[src/rtl/wr_tai_time_counter.sv]
// White Rabbit local time base: TAI seconds plus cycle/ns sub-second counters, with time set,
// bounded slew adjustment and PPS output. Define WR_PPS_MEAS_EN to add pps_in phase measurement.
module wr_tai_time_counter #(
   parameter int CYC_PER_SEC  = 125_000_000,
   parameter int NS_PER_CYC   = 8,
   parameter int TAI_W        = 40,
   parameter int CYC_W        = 28,
   parameter int ADJ_W        = 16,
   parameter int PPS_HIGH_CYC = 12_500_000
) (
   input  logic                    i_clk_sys,
   input  logic                    i_rst,
   input  logic                    i_set_valid,
   input  logic [TAI_W-1:0]        i_set_tai,
   input  logic [CYC_W-1:0]        i_set_cycles,
   output logic                    o_set_err,
   input  logic                    i_adj_valid,
   input  logic signed [ADJ_W-1:0] i_adj_cycles,
   output logic                    o_adj_ready,
   input  logic                    i_pps_in,
   output logic [TAI_W-1:0]        o_tm_tai,
   output logic [CYC_W-1:0]        o_tm_cycles,
   output logic [31:0]             o_tm_nsec,
   output logic                    o_tm_valid,
   output logic                    o_pps_out,
   output logic                    o_pps_p1,
   output logic signed [CYC_W:0]   o_pps_err,
   output logic                    o_pps_err_valid
);

   localparam logic [CYC_W-1:0] LP_CYC_SEC   = CYC_W'(CYC_PER_SEC);
   localparam logic [CYC_W-1:0] LP_CYC_LAST  = CYC_W'(CYC_PER_SEC - 1);
   localparam logic [CYC_W-1:0] LP_CYC_LAST2 = CYC_W'(CYC_PER_SEC - 2);
   localparam logic [CYC_W-1:0] LP_PPS_HIGH  = CYC_W'(PPS_HIGH_CYC);
   localparam logic [31:0]      LP_NS        = 32'(NS_PER_CYC);
   localparam logic [31:0]      LP_NS2       = 32'(2 * NS_PER_CYC);
   localparam logic [ADJ_W-2:0] LP_REM_MAX   = '1;

   typedef enum logic [1:0] {ST_IDLE, ST_SLEW_FWD, ST_SLEW_BACK} state_t;

   state_t           r_state, w_state_nxt;
   logic [ADJ_W-2:0] r_rem, w_rem_nxt;

   logic [TAI_W-1:0] r_tai, w_tai_nxt;
   logic [CYC_W-1:0] r_cyc, w_cyc_nxt;
   logic [31:0]      r_nsec, w_nsec_nxt;
   logic             r_valid, r_pps_out, r_pps_p1, r_set_err;
   logic             w_wrap;

   logic             w_set_ok, w_set_load, w_set_bad, w_adj_acc;
   logic [ADJ_W-1:0] w_adj_neg;
   logic [ADJ_W-2:0] w_adj_mag;
   logic [31:0]      w_set_nsec;

   assign w_set_ok   = i_set_cycles < LP_CYC_SEC;
   assign w_set_load = i_set_valid & w_set_ok;
   assign w_set_bad  = i_set_valid & ~w_set_ok;
   assign w_set_nsec = 32'(i_set_cycles) * LP_NS;

   // A set in the same cycle always wins; zero-length slews are not accepted.
   assign w_adj_acc = i_adj_valid & (r_state == ST_IDLE) & ~i_set_valid & (i_adj_cycles != '0);

   // Most-negative request has no positive counterpart in ADJ_W-1 bits, so it saturates.
   assign w_adj_neg = ADJ_W'(-i_adj_cycles);
   always_comb begin
      w_adj_mag = i_adj_cycles[ADJ_W-2:0];
      if (i_adj_cycles[ADJ_W-1]) begin
         w_adj_mag = w_adj_neg[ADJ_W-1] ? LP_REM_MAX : w_adj_neg[ADJ_W-2:0];
      end
   end

   always_comb begin
      w_state_nxt = r_state;
      w_rem_nxt   = r_rem;
      case (r_state)
         ST_IDLE: begin
            if (w_adj_acc) begin
               w_state_nxt = i_adj_cycles[ADJ_W-1] ? ST_SLEW_BACK : ST_SLEW_FWD;
               w_rem_nxt   = w_adj_mag;
            end
         end
         ST_SLEW_FWD, ST_SLEW_BACK: begin
            w_rem_nxt = r_rem - 1'b1;
            if (r_rem <= ADJ_W'(1)) begin
               w_state_nxt = ST_IDLE;
               w_rem_nxt   = '0;
            end
         end
         default: begin
            w_state_nxt = ST_IDLE;
            w_rem_nxt   = '0;
         end
      endcase
      if (w_set_load) begin
         w_state_nxt = ST_IDLE;
         w_rem_nxt   = '0;
      end
   end

   always_comb begin
      w_tai_nxt  = r_tai;
      w_cyc_nxt  = r_cyc;
      w_nsec_nxt = r_nsec;
      w_wrap     = 1'b0;
      if (r_state == ST_SLEW_BACK) begin
         w_cyc_nxt = r_cyc;
      end else if (r_state == ST_SLEW_FWD) begin
         if (r_cyc == LP_CYC_LAST2) begin
            w_cyc_nxt  = '0;
            w_nsec_nxt = '0;
            w_wrap     = 1'b1;
         end else if (r_cyc == LP_CYC_LAST) begin
            w_cyc_nxt  = CYC_W'(1);
            w_nsec_nxt = LP_NS;
            w_wrap     = 1'b1;
         end else begin
            w_cyc_nxt  = r_cyc + CYC_W'(2);
            w_nsec_nxt = r_nsec + LP_NS2;
         end
      end else begin
         if (r_cyc == LP_CYC_LAST) begin
            w_cyc_nxt  = '0;
            w_nsec_nxt = '0;
            w_wrap     = 1'b1;
         end else begin
            w_cyc_nxt  = r_cyc + CYC_W'(1);
            w_nsec_nxt = r_nsec + LP_NS;
         end
      end
      if (w_wrap) w_tai_nxt = r_tai + TAI_W'(1);
      if (w_set_load) begin
         w_tai_nxt  = i_set_tai;
         w_cyc_nxt  = i_set_cycles;
         w_nsec_nxt = w_set_nsec;
         w_wrap     = 1'b0;
      end
   end

   always_ff @(posedge i_clk_sys) begin
      if (i_rst) begin
         r_state   <= ST_IDLE;
         r_rem     <= '0;
         r_tai     <= '0;
         r_cyc     <= '0;
         r_nsec    <= '0;
         r_valid   <= 1'b0;
         r_pps_out <= 1'b0;
         r_pps_p1  <= 1'b0;
         r_set_err <= 1'b0;
      end else begin
         r_state   <= w_state_nxt;
         r_rem     <= w_rem_nxt;
         r_tai     <= w_tai_nxt;
         r_cyc     <= w_cyc_nxt;
         r_nsec    <= w_nsec_nxt;
         r_valid   <= r_valid | w_set_load;
         r_pps_out <= (r_valid | w_set_load) & (w_cyc_nxt < LP_PPS_HIGH);
         r_pps_p1  <= w_wrap;
         r_set_err <= w_set_bad;
      end
   end

   assign o_tm_tai    = r_tai;
   assign o_tm_cycles = r_cyc;
   assign o_tm_nsec   = r_nsec;
   assign o_tm_valid  = r_valid;
   assign o_pps_out   = r_pps_out;
   assign o_pps_p1    = r_pps_p1;
   assign o_set_err   = r_set_err;
   assign o_adj_ready = (r_state == ST_IDLE);

`ifdef WR_PPS_MEAS_EN
   localparam logic [CYC_W-1:0] LP_CYC_HALF = CYC_W'(CYC_PER_SEC / 2);
   localparam logic [CYC_W:0]   LP_CYC_FULL = (CYC_W+1)'(CYC_PER_SEC);

   logic [2:0]            r_pps_sync;
   logic [1:0][CYC_W-1:0] r_cyc_pipe;
   logic [1:0]            r_vld_pipe;
   logic signed [CYC_W:0] r_pps_err;
   logic                  r_pps_err_valid;
   logic [CYC_W:0]        w_err;

   // Time snapshot travels alongside the synchroniser so the error refers to the sampling edge.
   assign w_err = (r_cyc_pipe[1] < LP_CYC_HALF) ? {1'b0, r_cyc_pipe[1]}
                                                : {1'b0, r_cyc_pipe[1]} - LP_CYC_FULL;

   always_ff @(posedge i_clk_sys) begin
      if (i_rst) begin
         r_pps_sync      <= '0;
         r_cyc_pipe      <= '0;
         r_vld_pipe      <= '0;
         r_pps_err       <= '0;
         r_pps_err_valid <= 1'b0;
      end else begin
         r_pps_sync      <= {r_pps_sync[1:0], i_pps_in};
         r_cyc_pipe      <= {r_cyc_pipe[0], r_cyc};
         r_vld_pipe      <= {r_vld_pipe[0], r_valid};
         r_pps_err_valid <= 1'b0;
         if (r_pps_sync[1] & ~r_pps_sync[2] & r_vld_pipe[1]) begin
            r_pps_err       <= w_err;
            r_pps_err_valid <= 1'b1;
         end
      end
   end

   assign o_pps_err       = r_pps_err;
   assign o_pps_err_valid = r_pps_err_valid;
`else
   logic w_unused_pps_in;
   assign w_unused_pps_in = i_pps_in;
   assign o_pps_err       = '0;
   assign o_pps_err_valid = 1'b0;
`endif

endmodule

[config.mk]
export PLATFORM = asap7
export DESIGN_NAME = wr_tai_time_counter
export DESIGN_NICKNAME = d
export VERILOG_FILES = /design/src/rtl/wr_tai_time_counter.sv
export SDC_FILE = /design/constraint.sdc
export NUM_CORES = 1
export LEC_CHECK = 0
export BUFFER_PORTS_ARGS = -buffer_cell BUFx2_ASAP7_75t_R
export CAP_MARGIN = 5
export CORE_ASPECT_RATIO = 2
export CORE_MARGIN = 1.5
export CORE_UTILIZATION = 50
export CORNER = BC
export CTS_CLUSTER_SIZE = 25
export DETAILED_ROUTE_END_ITERATION = 8
export GPL_ROUTABILITY_DRIVEN = 0
export PLACE_DENSITY = 0.8
export SYNTH_ARGS = -nofsm -noshare
export SYNTH_HDL_FRONTEND = slang
export SYNTH_SLANG_ARGS = --single-unit
[constraint.sdc]
# times in ps, capacitances in fF
create_clock -name i_clk_sys -period 620 [get_ports i_clk_sys]
set_clock_uncertainty 10 [all_clocks]
set_input_delay 62 -clock i_clk_sys [delete_from_list [all_inputs] [get_ports i_clk_sys]]
set_output_delay 62 -clock i_clk_sys [all_outputs]
set_load 10 [all_outputs]
# [Word-level counts from Yosys, hierarchy flattened]
# Cells that the tools add are included.
[word_totals] mem_count=0 rom_bits=0 out_inout_bits=135 ff_bits=121 latch_bits=0 mem_bits_rw=0
[classes] magnitude_cmp=3 n_bitwise=9 n_reduce_logical=6 n_shift=0 mul=0 div=0 muxes=27 eq_ne=7 n_addsub=7
[ops] op="2-to-1 mux 28 bit" n=6
[ops] op="2-to-1 mux 32 bit" n=4
[ops] op="2-to-1 mux 40 bit" n=2
[ops] op="2-to-1 mux 31 bit" n=2
[ops] op="2-to-1 mux 15 bit" n=4
[ops] op="equality test 28 x 27 -> 1 bit, second input constant" n=2
[ops] op="adder 40 x 1 -> 40 bit, second input constant" n=1
[ops] op="adder 32 x 4 -> 32 bit, second input constant" n=1
[ops] op="adder 32 x 5 -> 32 bit, second input constant" n=1
[ops] op="one-hot mux 15 bit (2 select lines)" n=1
[ops] op="adder 28 x 1 -> 28 bit, second input constant" n=1
[ops] op="adder 28 x 2 -> 28 bit, second input constant" n=1
[ops] op="less-than comparator 28 x 24 -> 1 bit, second input constant" n=1
[ops] op="less-than comparator 28 x 27 -> 1 bit, second input constant" n=1
[ops] op="negator 16 bit" n=1
[ops] op="nonzero test 16 bit" n=1
[ops] op="less-or-equal comparator 15 x 1 -> 1 bit, second input constant" n=1
[ops] op="subtractor 15 x 1 -> 15 bit, second input constant" n=1
[ops] op="bitwise AND 1 bit" n=6
[ops] op="2-to-1 mux 2 bit" n=3
[ops] op="2-to-1 mux 1 bit" n=4
[ops] op="!= test 2 bit, second input constant" n=2
[ops] op="one-hot mux 2 bit (2 select lines)" n=1
[ops] op="OR reduction 2 bit" n=2
[ops] op="other kinds (8)" n=9

# [Logic depth before layout (Yosys ltp)]
# Gate-level depths: netlist (run 1).
[logic_depth] depth_word=8 mapped_depth=12 mapped_depth_nobuf=9

# [Worst setup path after synthesis (run 1)]
# No wires, ideal clock.
[synth_timing] path_type="input port to flip-flop" startpoint="input i_adj_cycles[4]" endpoint="register r_rem[7]" cell_stages=9 arrival_time_ps=305.1 n_path_buf=1 setup_slack_ps=291.3 path_cell_list="OR5x1 -> OR5x1 -> OR5x1 -> OR2x2 -> OR3x2 -> AO21x2 -> BUFx6f -> OA211x2 -> AOI211x1"
[synth_between] elab_chain_cells=5
[synth_rtl] item="start: declaration" line_no="18" text="input logic signed [ADJ_W-1:0] i_adj_cycles,"
[synth_rtl] item="negator 16 bit" line_no="64" text="assign w_adj_neg = ADJ_W'(-i_adj_cycles);"
[synth_rtl] item="2-to-1 mux 15 bit" line_no="68" text="w_adj_mag = w_adj_neg[ADJ_W-1] ? LP_REM_MAX : w_adj_neg[ADJ_W-2:0];"
[synth_rtl] item="2-to-1 mux 15 bit" line_no="67" text="if (i_adj_cycles[ADJ_W-1]) begin"
[synth_rtl] item="2-to-1 mux 15 bit" line_no="77" text="if (w_adj_acc) begin"
[synth_rtl] item="one-hot mux 15 bit (2 select lines)" line_no="75" text="case (r_state)"
[synth_rtl] item="end signal: assignment" line_no="152" text="r_rem <= w_rem_nxt;"
[synth_rtl] item="end: declaration" line_no="42" text="logic [ADJ_W-2:0] r_rem, w_rem_nxt;"
# Several ways; a longest one is shown, not always the timed one. The select of a mux whose other input is x is not followed.
# A chain may end at the register's enable or synchronous reset.

# [Worst setup path in the final report (run 1)]
[layout_timing] startpoint="register r_cyc[4], in the netlist o_tm_cycles[4]" endpoint="register r_pps_out, in the netlist o_pps_out"
[layout_between] elab_chain_cells=8
[layout_rtl] item="start: declaration" line_no="45" text="logic [CYC_W-1:0] r_cyc, w_cyc_nxt;"
[layout_rtl] item="start signal: assignment" line_no="154" text="r_cyc <= w_cyc_nxt;"
[layout_rtl] item="adder 28 x 2 -> 28 bit or equality test 28 x 27 -> 1 bit (tied branches)" line_no="117, 112, 121"
[layout_rtl] item="2-to-1 mux 28 bit" line_no="112" text="end else if (r_cyc == LP_CYC_LAST) begin"
[layout_rtl] item="2-to-1 mux 28 bit" line_no="108" text="if (r_cyc == LP_CYC_LAST2) begin"
[layout_rtl] item="2-to-1 mux 28 bit" line_no="107" text="end else if (r_state == ST_SLEW_FWD) begin"
[layout_rtl] item="2-to-1 mux 28 bit *" line_no="105" text="if (r_state == ST_SLEW_BACK) begin"
[layout_rtl] item="2-to-1 mux 28 bit *" line_no="131" text="if (w_set_load) begin"
[layout_rtl] item="less-than comparator 28 x 24 -> 1 bit *" line_no="157" text="r_pps_out <= (r_valid | w_set_load) & (w_cyc_nxt < LP_PPS_HIGH);"
[layout_rtl] item="bitwise AND 1 bit *" line_no="157"
[layout_rtl] item="end signal: assignment" line_no="157"
[layout_rtl] item="end: declaration" line_no="47" text="logic r_valid, r_pps_out, r_pps_p1, r_set_err;"
# Mark *: on every way between the ends. The rest lies on a longest branch, timed or not.

==> reports/metrics.cfg, run 1 <==
[synthesis]
post_synth_num_cell_types = 48
yosys-top-cells-area = DFFHQNx1 (26%), XNOR2x2 (7.4%), AO21x1 (5.7%), OR3x1 (5.4%), OA21x2 (4.9%)
ys_async_sr_fraction_pct = 0
syn_inst = 1167
yosysWarnings = 1
synthMostInstantiatedCell = INVx1
yosys.area.top_type = DFFHQNx1
seq_area_frac_synth_pct = 26.35
yosysTopAreaCellShare_pct = 26.35
avgSynthCellArea_um2 = 0.1147
synth_flop_cell = DFFHQNx1
synth_common_cells = INVx1 (138), DFFHQNx1 (121), AO21x1 (88), BUFx2 (86), OR3x1 (83)
ys_seq_elements = 121
synthesis.area_um2 = 133.9

[route]
wl_m4_um = 443
vias_per_cell = 7.622
wl_um = 3688
vias = 11410
ant_nets = 0
wl_m3_um = 1933
routedWlPerCell_um = 2.464
drc = 0
drtIter0Drc = 302
wl_m2_um = 1132
dr.pass1.iters = 4

[clock_tree]
cts_tree = done
holdBufCountCts = 0
path_clk_slew_ps = 9
cts_buffers = 17
htree_levels = 4
cts_resized = 0
cts_root_buffer = BUFx8
cts_sinks = 121
clock_path_buffers = 2
clk_latency_ps = 62
postCtsSetupBuffers = 0

[global_route]
grt_pass1_vias = 10417
grt_usage_pct = 11.48
grt_overflow = 0
grt_pass1_wl_um = 5501
grt_max_degree = 104

[critical_path]
startpoint_type = flip-flop
arrival_ps = 433
ff2ff_path_depth = 9
worst_ep_required_time_ps = 660
criticalPathCategory = flip-flop to flip-flop
cp-end-kind = flip-flop
path_max_fanout = 13

[power]
total_power_mw = 1.183
cellPowerDensity_nw_per_um2 = 7623
max-vdd-ir-drop_uv = 2763
leakage_nw = 100.5

[sta]
relSlewSlack_pct = 6.208
setup_viol = 0
holdWs_ps = 9.084
tightest_slew_ps = 300.1
period_share_pct = 63.49
min_period_ps = 393.6
rsz0062_at_grt = no
fmax_mhz = 2541
setup_tns_ps = 0
report.final.slew_viol_count = 0
hold_viol_final = 0

[floorplan]
ios = 224
core-area_um2 = 265.2
die_w_um = 14.57
die-area_um2 = 380.9
initial_utilization_pct = 50.49
die_height_um = 26.14
fp-row-count = 85

[cells_and_area]
n_fill_cell = 1441
fin_nets = 1405
drive_above_1_share_pct = 38.66
areaGrowthSynthToFinish_pct = 15.91
diodes = 0
fin_cells = 1497
final_cell_area_um2 = 155.2

[run_status]
status = finished, final reports clean

[job]
drv_cap = 0

[min_path]
holdPathStages = 3
hold_class = input port to flip-flop

[placement]
placed_cells = 1467
place_area_um2 = 147.4
hpwl_um = 2883
port_buffers = 192

==> cells in the final DEF, fill, tap and decap left out, drive strengths merged, types with 29 or more instances in the layout <==
| cell | n |
|---|---|
| INV | 140 |
| NAND2 | 60 |
| AND2 | 71 |
| OAI21 | 29 |
| NOR2 | 73 |
| DFFHQN | 121 |
| OA211 | 33 |
| TIELO | 30 |
| OR2 | 34 |
| AND3 | 38 |
| OR3 | 86 |
| BUF | 225 |
| XNOR2 | 63 |
| OA21 | 64 |
| OR4 | 45 |
| AO21 | 89 |
==> critical path: stages (launching register included) <==
cell and delay (ps):
DFFHQNx1 48, OR5x1 55, NOR3x1 22, AND3x1 41, NOR2x1 45, NAND2x1 53
OA211x2 36, AND4x1 25, AND4x1 23, AO22x2 16
==> through the flow <==
| stage | utilization, % | setup WS, ps |
|---|---|---|
| finish | 58.52 | 226.4 |
| global route | 58.52 | 221.4 |
| floorplan | - | 291.3 |
| global placement | 55.56 | 218.8 |
| detailed placement | 55.56 | 217.5 |
| CTS | 58.52 | 235.2 |
==> power by group <==
group / switching, mW / internal (mW) / leakage [nW]
clock network: 0.147 / 0.353 / 7.73
registers: 0.0322 / 0.324 / 19.7
logic: 0.193 / 0.134 / 73.0
==> per-layer routing <==
layer | vias up | track usage, % | share of wire [%]
M1 | 4288 | - | -
M2 | 6017 | 21.67 | 31
M3 | 942 | 25.68 | 52
M6 | 0 | 0 | 0.054
M7 | - | 0 | 0
M5 | 6 | 4.117 | 4.8
M4 | 157 | 4.013 | 12
==> layout make-up <==
| cell class | count | area, µm² | share of cell area, % |
|---|---|---|---|
| tap | 170 | 4.957 | 3.194 |
| clock buffer | 28 | 7.698 | 4.960 |
| timing repair buffer | 197 | 14.49 | 9.338 |
| tie | 30 | 1.312 | 0.8455 |
| sequential | 121 | 35.28 | 22.73 |
| multi-input combinational | 811 | 85.28 | 54.95 |
| inverter | 138 | 6.036 | 3.889 |
| clock inverter | 2 | 0.1458 | 0.09394 |
==> final timing paths <==
check	startpoint	to	slack, ps
max reg2reg	o_tm_cycles[4]$_SDFFE_PP0P_	o_pps_out$_SDFF_PP0_	226
min	i_set_cycles[27]	o_set_err$_SDFF_PP0_	9
max	o_tm_cycles[4]$_SDFFE_PP0P_	o_pps_out$_SDFF_PP0_	226
min reg2reg	o_tm_nsec[0]$_SDFFE_PP0N_	o_tm_nsec[0]$_SDFFE_PP0N_	31
==> state kept, by name, indices dropped and copies added, names as in the netlist <==
| register | flops |
|---|---|
| r_rem | 15 |
| o_tm_valid | 1 |
| o_set_err | 1 |
| o_pps_p1 | 1 |
| o_tm_tai | 40 |
| o_tm_nsec | 32 |
| r_state | 2 |
| o_pps_out | 1 |
| o_tm_cycles | 28 |
==> kinds of logic (layout without fill, tap and decap cells) <==
logic type	after synthesis	in the layout	share of synthesized area, %
AO/OA/AOI/OAI	300	300	25.01
XOR/XNOR	66	66	7.916
adder cells (fa/ha/maj)	2	2	0.1960
buffers and inverters	234	365	9.930
flip-flops	121	121	26.35
other	1	30	0.03267
AND/OR/NAND/NOR	443	443	30.56
No activity file was read; power rests on OpenSTA's default activity.
==> run 2: changes to the inputs <==
==> constraint.sdc (replaced) <==
# times in ps, capacitances in fF
create_clock -name i_clk_sys -period 400 [get_ports i_clk_sys]
set_clock_uncertainty 10 [all_clocks]
set_input_delay 40 -clock i_clk_sys [delete_from_list [all_inputs] [get_ports i_clk_sys]]
set_output_delay 40 -clock i_clk_sys [all_outputs]
set_load 10 [all_outputs]
==> run 2 against run 1 <==
Sequential power is 53% higher. Global-route usage is 0.29 points higher. Sequential share of layout area is 0.75 points lower. Die area stayed put. Clock power is 70% higher. Design area is 3.4% higher. Maximum frequency is 11% higher. Utilization is 2.0 points higher. Critical endpoint is now o_tm_tai[29]$_SDFFE_PP0P_. Highest routed layer is now M5.
==> reports/metrics.cfg, run 2 (synthesized netlist as in run 1, its figures left out) <==
[cells_and_area]
fin_nets = 1462  ; +4.1%
final_cell_mix = BUFx2 (238), INVx1 (138), DFFHQNx1 (121), AO21x1 (88), OR3x1 (83)
regArea_um2 = 35.28  ; unchanged
multiInputGateArea_um2 = 85.28  ; unchanged
areaGrowthSynthToFinish_pct = 19.86
final_common_cell = BUFx2
final_cell_area_um2 = 160.5  ; +3.4%
diodes = 0  ; unchanged
largest_reg_flops = 40  ; unchanged
fin_util_pct = 60.52  ; +2.0 points
n_fill_cell = 1468  ; +1.9%
fin_cells = 1556  ; +3.9%
drive_above_1_share_pct = 41.27  ; +2.6 points

[route]
drtIter0Drc = 207  ; -31%
ant_nets = 0  ; unchanged
dr.pass1.iters = 4  ; unchanged
wl_m3_um = 2007  ; +3.8%
wl_m2_um = 1108  ; -2.1%
drc = 0  ; unchanged
wl_um = 3780  ; +2.5%
routedWlPerCell_um = 2.429  ; -1.4%
wl_m4_um = 477  ; +7.7%
vias_per_cell = 7.501  ; -1.6%
vias = 11672  ; +2.3%

[global_route]
grt_usage_pct = 11.78  ; +0.29 points
grt_overflow = 0  ; unchanged
grt_pass1_vias = 10802  ; +3.7%
grt_pass1_wl_um = 5629  ; +2.3%
grt_max_degree = 48  ; -54%

[job]
drv_cap = 0  ; unchanged

[floorplan]
die-area_um2 = 380.9  ; unchanged
initial_utilization_pct = 50.49  ; unchanged
die_w_um = 14.57  ; unchanged
fp-row-count = 85  ; unchanged
ios = 224  ; unchanged
die_height_um = 26.14  ; unchanged
core-area_um2 = 265.2  ; unchanged

[critical_path]
regToRegStartpoint = o_tm_cycles[3]$_SDFFE_PP0P_
ff2ff_path_depth = 9  ; unchanged
worst_ep_required_time_ps = 434  ; -226 ps
startpoint_type = flip-flop
reg2reg_slack_ps = 44  ; -182 ps
criticalPathCategory = flip-flop to flip-flop
path_max_fanout = 14  ; +1
cp-end-kind = flip-flop
regToRegEndpoint = o_tm_tai[29]$_SDFFE_PP0P_
arrival_ps = 390  ; -43 ps

[min_path]
hold_class = input port to flip-flop
hold_end = o_tm_nsec[24]$_SDFFE_PP0P_
hold_start = i_set_cycles[21]
holdPathStages = 3  ; unchanged

[clock_tree]
cts_root_buffer = BUFx8
htree_levels = 4  ; unchanged
cts_tree = done
clock_path_buffers = 2  ; unchanged
cts_sinks = 121  ; unchanged
cts_buffers = 17  ; unchanged
clk_latency_ps = 62  ; about the same
path_clk_slew_ps = 9  ; about the same

[sta]
tightest_slew_ps = 159.7  ; -140.5 ps
min_period_ps = 355.9  ; -37.68 ps
rsz0062_at_grt = no
setup_viol = 0  ; unchanged
period_share_pct = 88.99  ; +25 points
report.final.slew_viol_count = 0  ; unchanged
fmax_mhz = 2809  ; +11%
relSlewSlack_pct = 50.11  ; +44 points
hold_viol_final = 0  ; unchanged
setup_tns_ps = 0  ; unchanged

[placement]
port_buffers = 192  ; unchanged
hpwl_um = 2944  ; +2.1%
place_area_um2 = 148.6  ; +0.81%
placed_cells = 1480  ; +0.89%

[run_status]
status = finished, final reports clean

[power]
max-vdd-ir-drop_uv = 4498  ; +63%
leakage_nw = 104.7  ; +4.2%
cellPowerDensity_nw_per_um2 = 11960  ; +57%

## run 2: cell count changes in the layout (fill, tap and decap cells not counted)
cell    change
INVx5       +2
BUFx24      +2
BUFx3      +12
INVx3       -1
BUFx6f      +1
BUFx4f      -1
BUFx2      +44
## run 2: power by group
| part | switching, mW | leakage, nW | internal (mW) |
|---|---|---|---|
| Clock | 0.239 | 8.67 | 0.610 |
| Combinational | 0.308 | 76.3 | 0.216 |
| Sequential | 0.0446 | 19.7 | 0.502 |
## run 2: what timing repair did
item                                   CTS  global route
hold buffers                            44             0
endpoints found under the hold margin   41             0
gates resized for setup                  0             0
setup buffers                            0             0
## run 2: layer usage
layer | global-route usage, % | up-vias | part of all wire [%]
M1 | - | 4404 | -
M2 | 21.22 | 6192 | 29
M3 | 27.09 | 923 | 53
M4 | 4.294 | 153 | 13
M5 | 4.138 | 0 | 4.9
M6 | 0 | 0 | 0
M7 | 0 | - | 0
## run 2: how the worst max path moves through the flow
stage,to,slack [ps],start,depth (start not counted)
2_1_floorplan,o_pps_out$_SDFF_PP0_,73,o_tm_cycles[14]$_SDFF_PP0_,10
3_3_place_gp,o_pps_out$_SDFF_PP0_,54,o_tm_cycles[4]$_SDFFE_PP0P_,9
3_5_place_dp,o_pps_out$_SDFF_PP0_,52,o_tm_cycles[4]$_SDFFE_PP0P_,9
4_1_cts,o_tm_tai[36]$_SDFFE_PP0P_,49,r_state[1]$_SDFFE_PP0P_,9
5_1_grt,o_tm_tai[29]$_SDFFE_PP0P_,37,r_state[1]$_SDFFE_PP0P_,9
6_report,o_tm_tai[29]$_SDFFE_PP0P_,44,o_tm_cycles[3]$_SDFFE_PP0P_,9
## run 2: final cells by class
class                   count  area share (%)
repair buffers            254           11.77
multi-input cells         811           53.13
tie cells                  30          0.8176
clock inverters             3          0.1726
flip-flops and latches    121           21.98
clock buffers              29           5.269
inverters                 138           3.761
well taps                 170           3.089
## run 2: per-stage QoR
step	hold slack (ps)	power [mW]	worst slack, ps
final	1.993	1.920	44.05
after global routing	0.3182	1.960	36.98
after CTS	0.3554	1.923	48.84
after detailed placement	30.85	1.068	51.78
after global placement	30.57	1.065	53.77
after floorplan	32.35	0.9863	73.26
## run 2: worst max-delay path, stage by stage (launching register included)
cell and delay, ps:
DFFHQNx1 44, OR5x1 58, NOR3x1 23, AND3x1 42, NAND2x1 38, OR3x1 42
OR4x1 30, XNOR2x2 19, OA21x2 17, NOR2x1 7
==> run 3: changes to the inputs <==
--- a/config.mk
+++ b/config.mk
@@ -11,6 +11,7 @@
 export CORE_MARGIN = 1.5
 export CORE_UTILIZATION = 50
 export CORNER = BC
+export CTS_CLUSTER_DIAMETER = 50
 export CTS_CLUSTER_SIZE = 25
 export DETAILED_ROUTE_END_ITERATION = 8
 export GPL_ROUTABILITY_DRIVEN = 0
==> constraint.sdc (replaced) <==
# times in ps, capacitances in fF
create_clock -name i_clk_sys -period 395 [get_ports i_clk_sys]
set_clock_uncertainty 10 [all_clocks]
set_input_delay 39.5 -clock i_clk_sys [delete_from_list [all_inputs] [get_ports i_clk_sys]]
set_output_delay 39.5 -clock i_clk_sys [all_outputs]
set_load 10 [all_outputs]
==> run 3 against run 2 <==
Sequential share of layout area increased by 0.088 points. Worst hold slack worse by 0.36 ps. Critical path depth unchanged. Utilization decreased by 0.24 points. Combinational power grew 2%. Highest routed layer is now M6. Clock-buffer cell count is 4 lower. Sequential power up 1%. Global-route usage barely moved.
==> reports/metrics.cfg, run 3 (synthesized netlist as in run 1, its figures left out) <==
[run_status]
status = finished, final reports clean

[global_route]
grt_pass1_wl_um = 5698  ; +1.2%
grt_usage_pct = 11.80  ; +0.026 points
grt_overflow = 0  ; unchanged
grt_max_degree = 48  ; unchanged
grt_pass1_vias = 10909  ; +0.99%

[sta]
setup_viol = 0  ; unchanged
hold_viol_final = 0  ; unchanged
report.final.slew_viol_count = 0  ; unchanged
holdWs_ps = 1.633  ; -0.3605 ps
setup_tns_ps = 0  ; unchanged
min_period_ps = 352.4  ; -3.512 ps
fmax_mhz = 2837  ; +1.0%
relSlewSlack_pct = 64.84  ; +15 points
tightest_slew_ps = 112.5  ; -47.12 ps
period_share_pct = 89.22  ; +0.24 points
rsz0062_at_grt = no

[route]
dr.pass1.iters = 4  ; unchanged
vias = 11677  ; +0.043%
routedWlPerCell_um = 2.430  ; about the same
vias_per_cell = 7.500  ; about the same
ant_nets = 0  ; unchanged
drc = 0  ; unchanged
wl_um = 3784  ; +0.11%
drtIter0Drc = 317  ; +53%

[power]
cellPowerDensity_nw_per_um2 = 11650  ; -2.6%
p_clk_share_pct = 41.7  ; -2.5 points
combinationalPowerShare_pct = 28.6  ; +1.3 points
swShare_pct = 31.70  ; +0.87 points
max-vdd-ir-drop_uv = 4503  ; +0.11%
leakage_nw = 104.1  ; -0.60%
p_seq_share_pct = 29.7  ; +1.2 points
p_sw_mw = 0.5904  ; -0.28%
total_power_mw = 1.862  ; -3.0%
intPower_mw = 1.272  ; -4.2%

[cells_and_area]
final_cell_area_um2 = 159.9  ; -0.40%
largest_reg_flops = 40  ; unchanged
fin_nets = 1467  ; +0.34%
n_fill_cell = 1447  ; -1.4%
fin_util_pct = 60.27  ; -0.24 points
final_common_cell = BUFx2
areaGrowthSynthToFinish_pct = 19.38
drive_above_1_share_pct = 41.31  ; +0.042 points
final_cell_mix = BUFx2 (240), INVx1 (138), DFFHQNx1 (121), AO21x1 (88), OR3x1 (83)
diodes = 0  ; unchanged

[critical_path]
cp-end-kind = flip-flop
worst_ep_required_time_ps = 436  ; +2 ps
path_max_fanout = 15  ; +1
arrival_ps = 393  ; +3 ps
startpoint_type = flip-flop
crit_start = o_tm_cycles[3]$_SDFFE_PP0P_
regToRegStartpoint = o_tm_cycles[3]$_SDFFE_PP0P_
criticalPathCategory = flip-flop to flip-flop

[clock_tree]
cts_sinks = 121  ; unchanged
postCtsSetupBuffers = 0  ; unchanged
path_clk_slew_ps = 9  ; about the same
clk_latency_ps = 63  ; about the same
cts_resized = 0  ; unchanged
cts_root_buffer = BUFx8
htree_levels = 4  ; unchanged
holdBufCountCts = 48  ; +9.1%
cts_buffers = 17  ; unchanged
clock_path_buffers = 2  ; unchanged
cts_tree = done

[placement]
port_buffers = 192  ; unchanged
place_area_um2 = 148.7  ; about the same
hpwl_um = 2967  ; +0.77%

[floorplan]
ios = 224  ; unchanged
die_w_um = 14.57  ; unchanged
core-area_um2 = 265.2  ; unchanged
fp-row-count = 85  ; unchanged
die_height_um = 26.14  ; unchanged
initial_utilization_pct = 50.49  ; unchanged
die-area_um2 = 380.9  ; unchanged

[min_path]
hold_start = i_set_cycles[13]
hold_class = input port to flip-flop

[job]
drv_cap = 0  ; unchanged

-- run 3: cell types whose count changed in the layout (fill, tap and decap cells not counted), sizes merged --
cell,change
BUF,+1
-- run 3: stage by stage --
| stage | cells | setup WS [ps] |
|---|---|---|
| 5_1_grt | 1557 | 32.73 |
| 6_report | 1557 | 42.56 |
| 3_3_place_gp | 1481 | 44.72 |
| 2_1_floorplan | 1196 | 68.26 |
| 3_5_place_dp | 1481 | 43.79 |
| 4_1_cts | 1557 | 47.48 |
-- run 3: final timing paths --
path / to / slack, ps / cells after the start
min reg2reg: o_tm_nsec[1]$_SDFFE_PP0N_ / 31 / 2
max: o_pps_out$_SDFF_PP0_ / 43 / 9
max reg2reg: o_pps_out$_SDFF_PP0_ / 43 / 9
min: o_tm_cycles[13]$_SDFF_PP0_ / 2 / 4
-- run 3: area by class of cell --
cell class / count / area, µm² / share of cell area [%]
clock buffer: 25 / 7.436 / 4.652
clock inverter: 3 / 0.2187 / 0.1368
inverter: 138 / 6.036 / 3.776
multi-input combinational: 811 / 85.28 / 53.35
sequential: 121 / 35.28 / 22.07
tap: 170 / 4.957 / 3.101
tie: 30 / 1.312 / 0.8209
timing repair buffer: 259 / 19.33 / 12.09
-- run 3: power groups by stage --
stage	combinational (mW)	sequential, mW	clock, mW
6_report	0.532	0.554	0.776
3_3_place_gp	0.515	0.564	0
4_1_cts	0.530	0.553	0.780
2_1_floorplan	0.448	0.551	0
5_1_grt	0.549	0.556	0.795
3_5_place_dp	0.517	0.565	0
-- run 3: layer usage --
metal  vias to the layer above  GRT usage, %  routed length (µm)
M1                        4409             -                   -
M2                        6227         22.03                1158
M3                         883         26.63                1991
M4                         152         3.972                 438
M5                           6         4.350                 191
M6                           0             0                   3
M7                           -             0                   0
-- run 3: worst max-delay path, cell delays in order, from the launching register on --
cell	delay (ps)
DFFHQNx1	44
OR5x1	57
NOR3x1	23
AND3x1	40
NOR2x1	32
AND2x2	41
AOI22x1	29
OA21x2	23
AND4x1	22
AO22x2	16
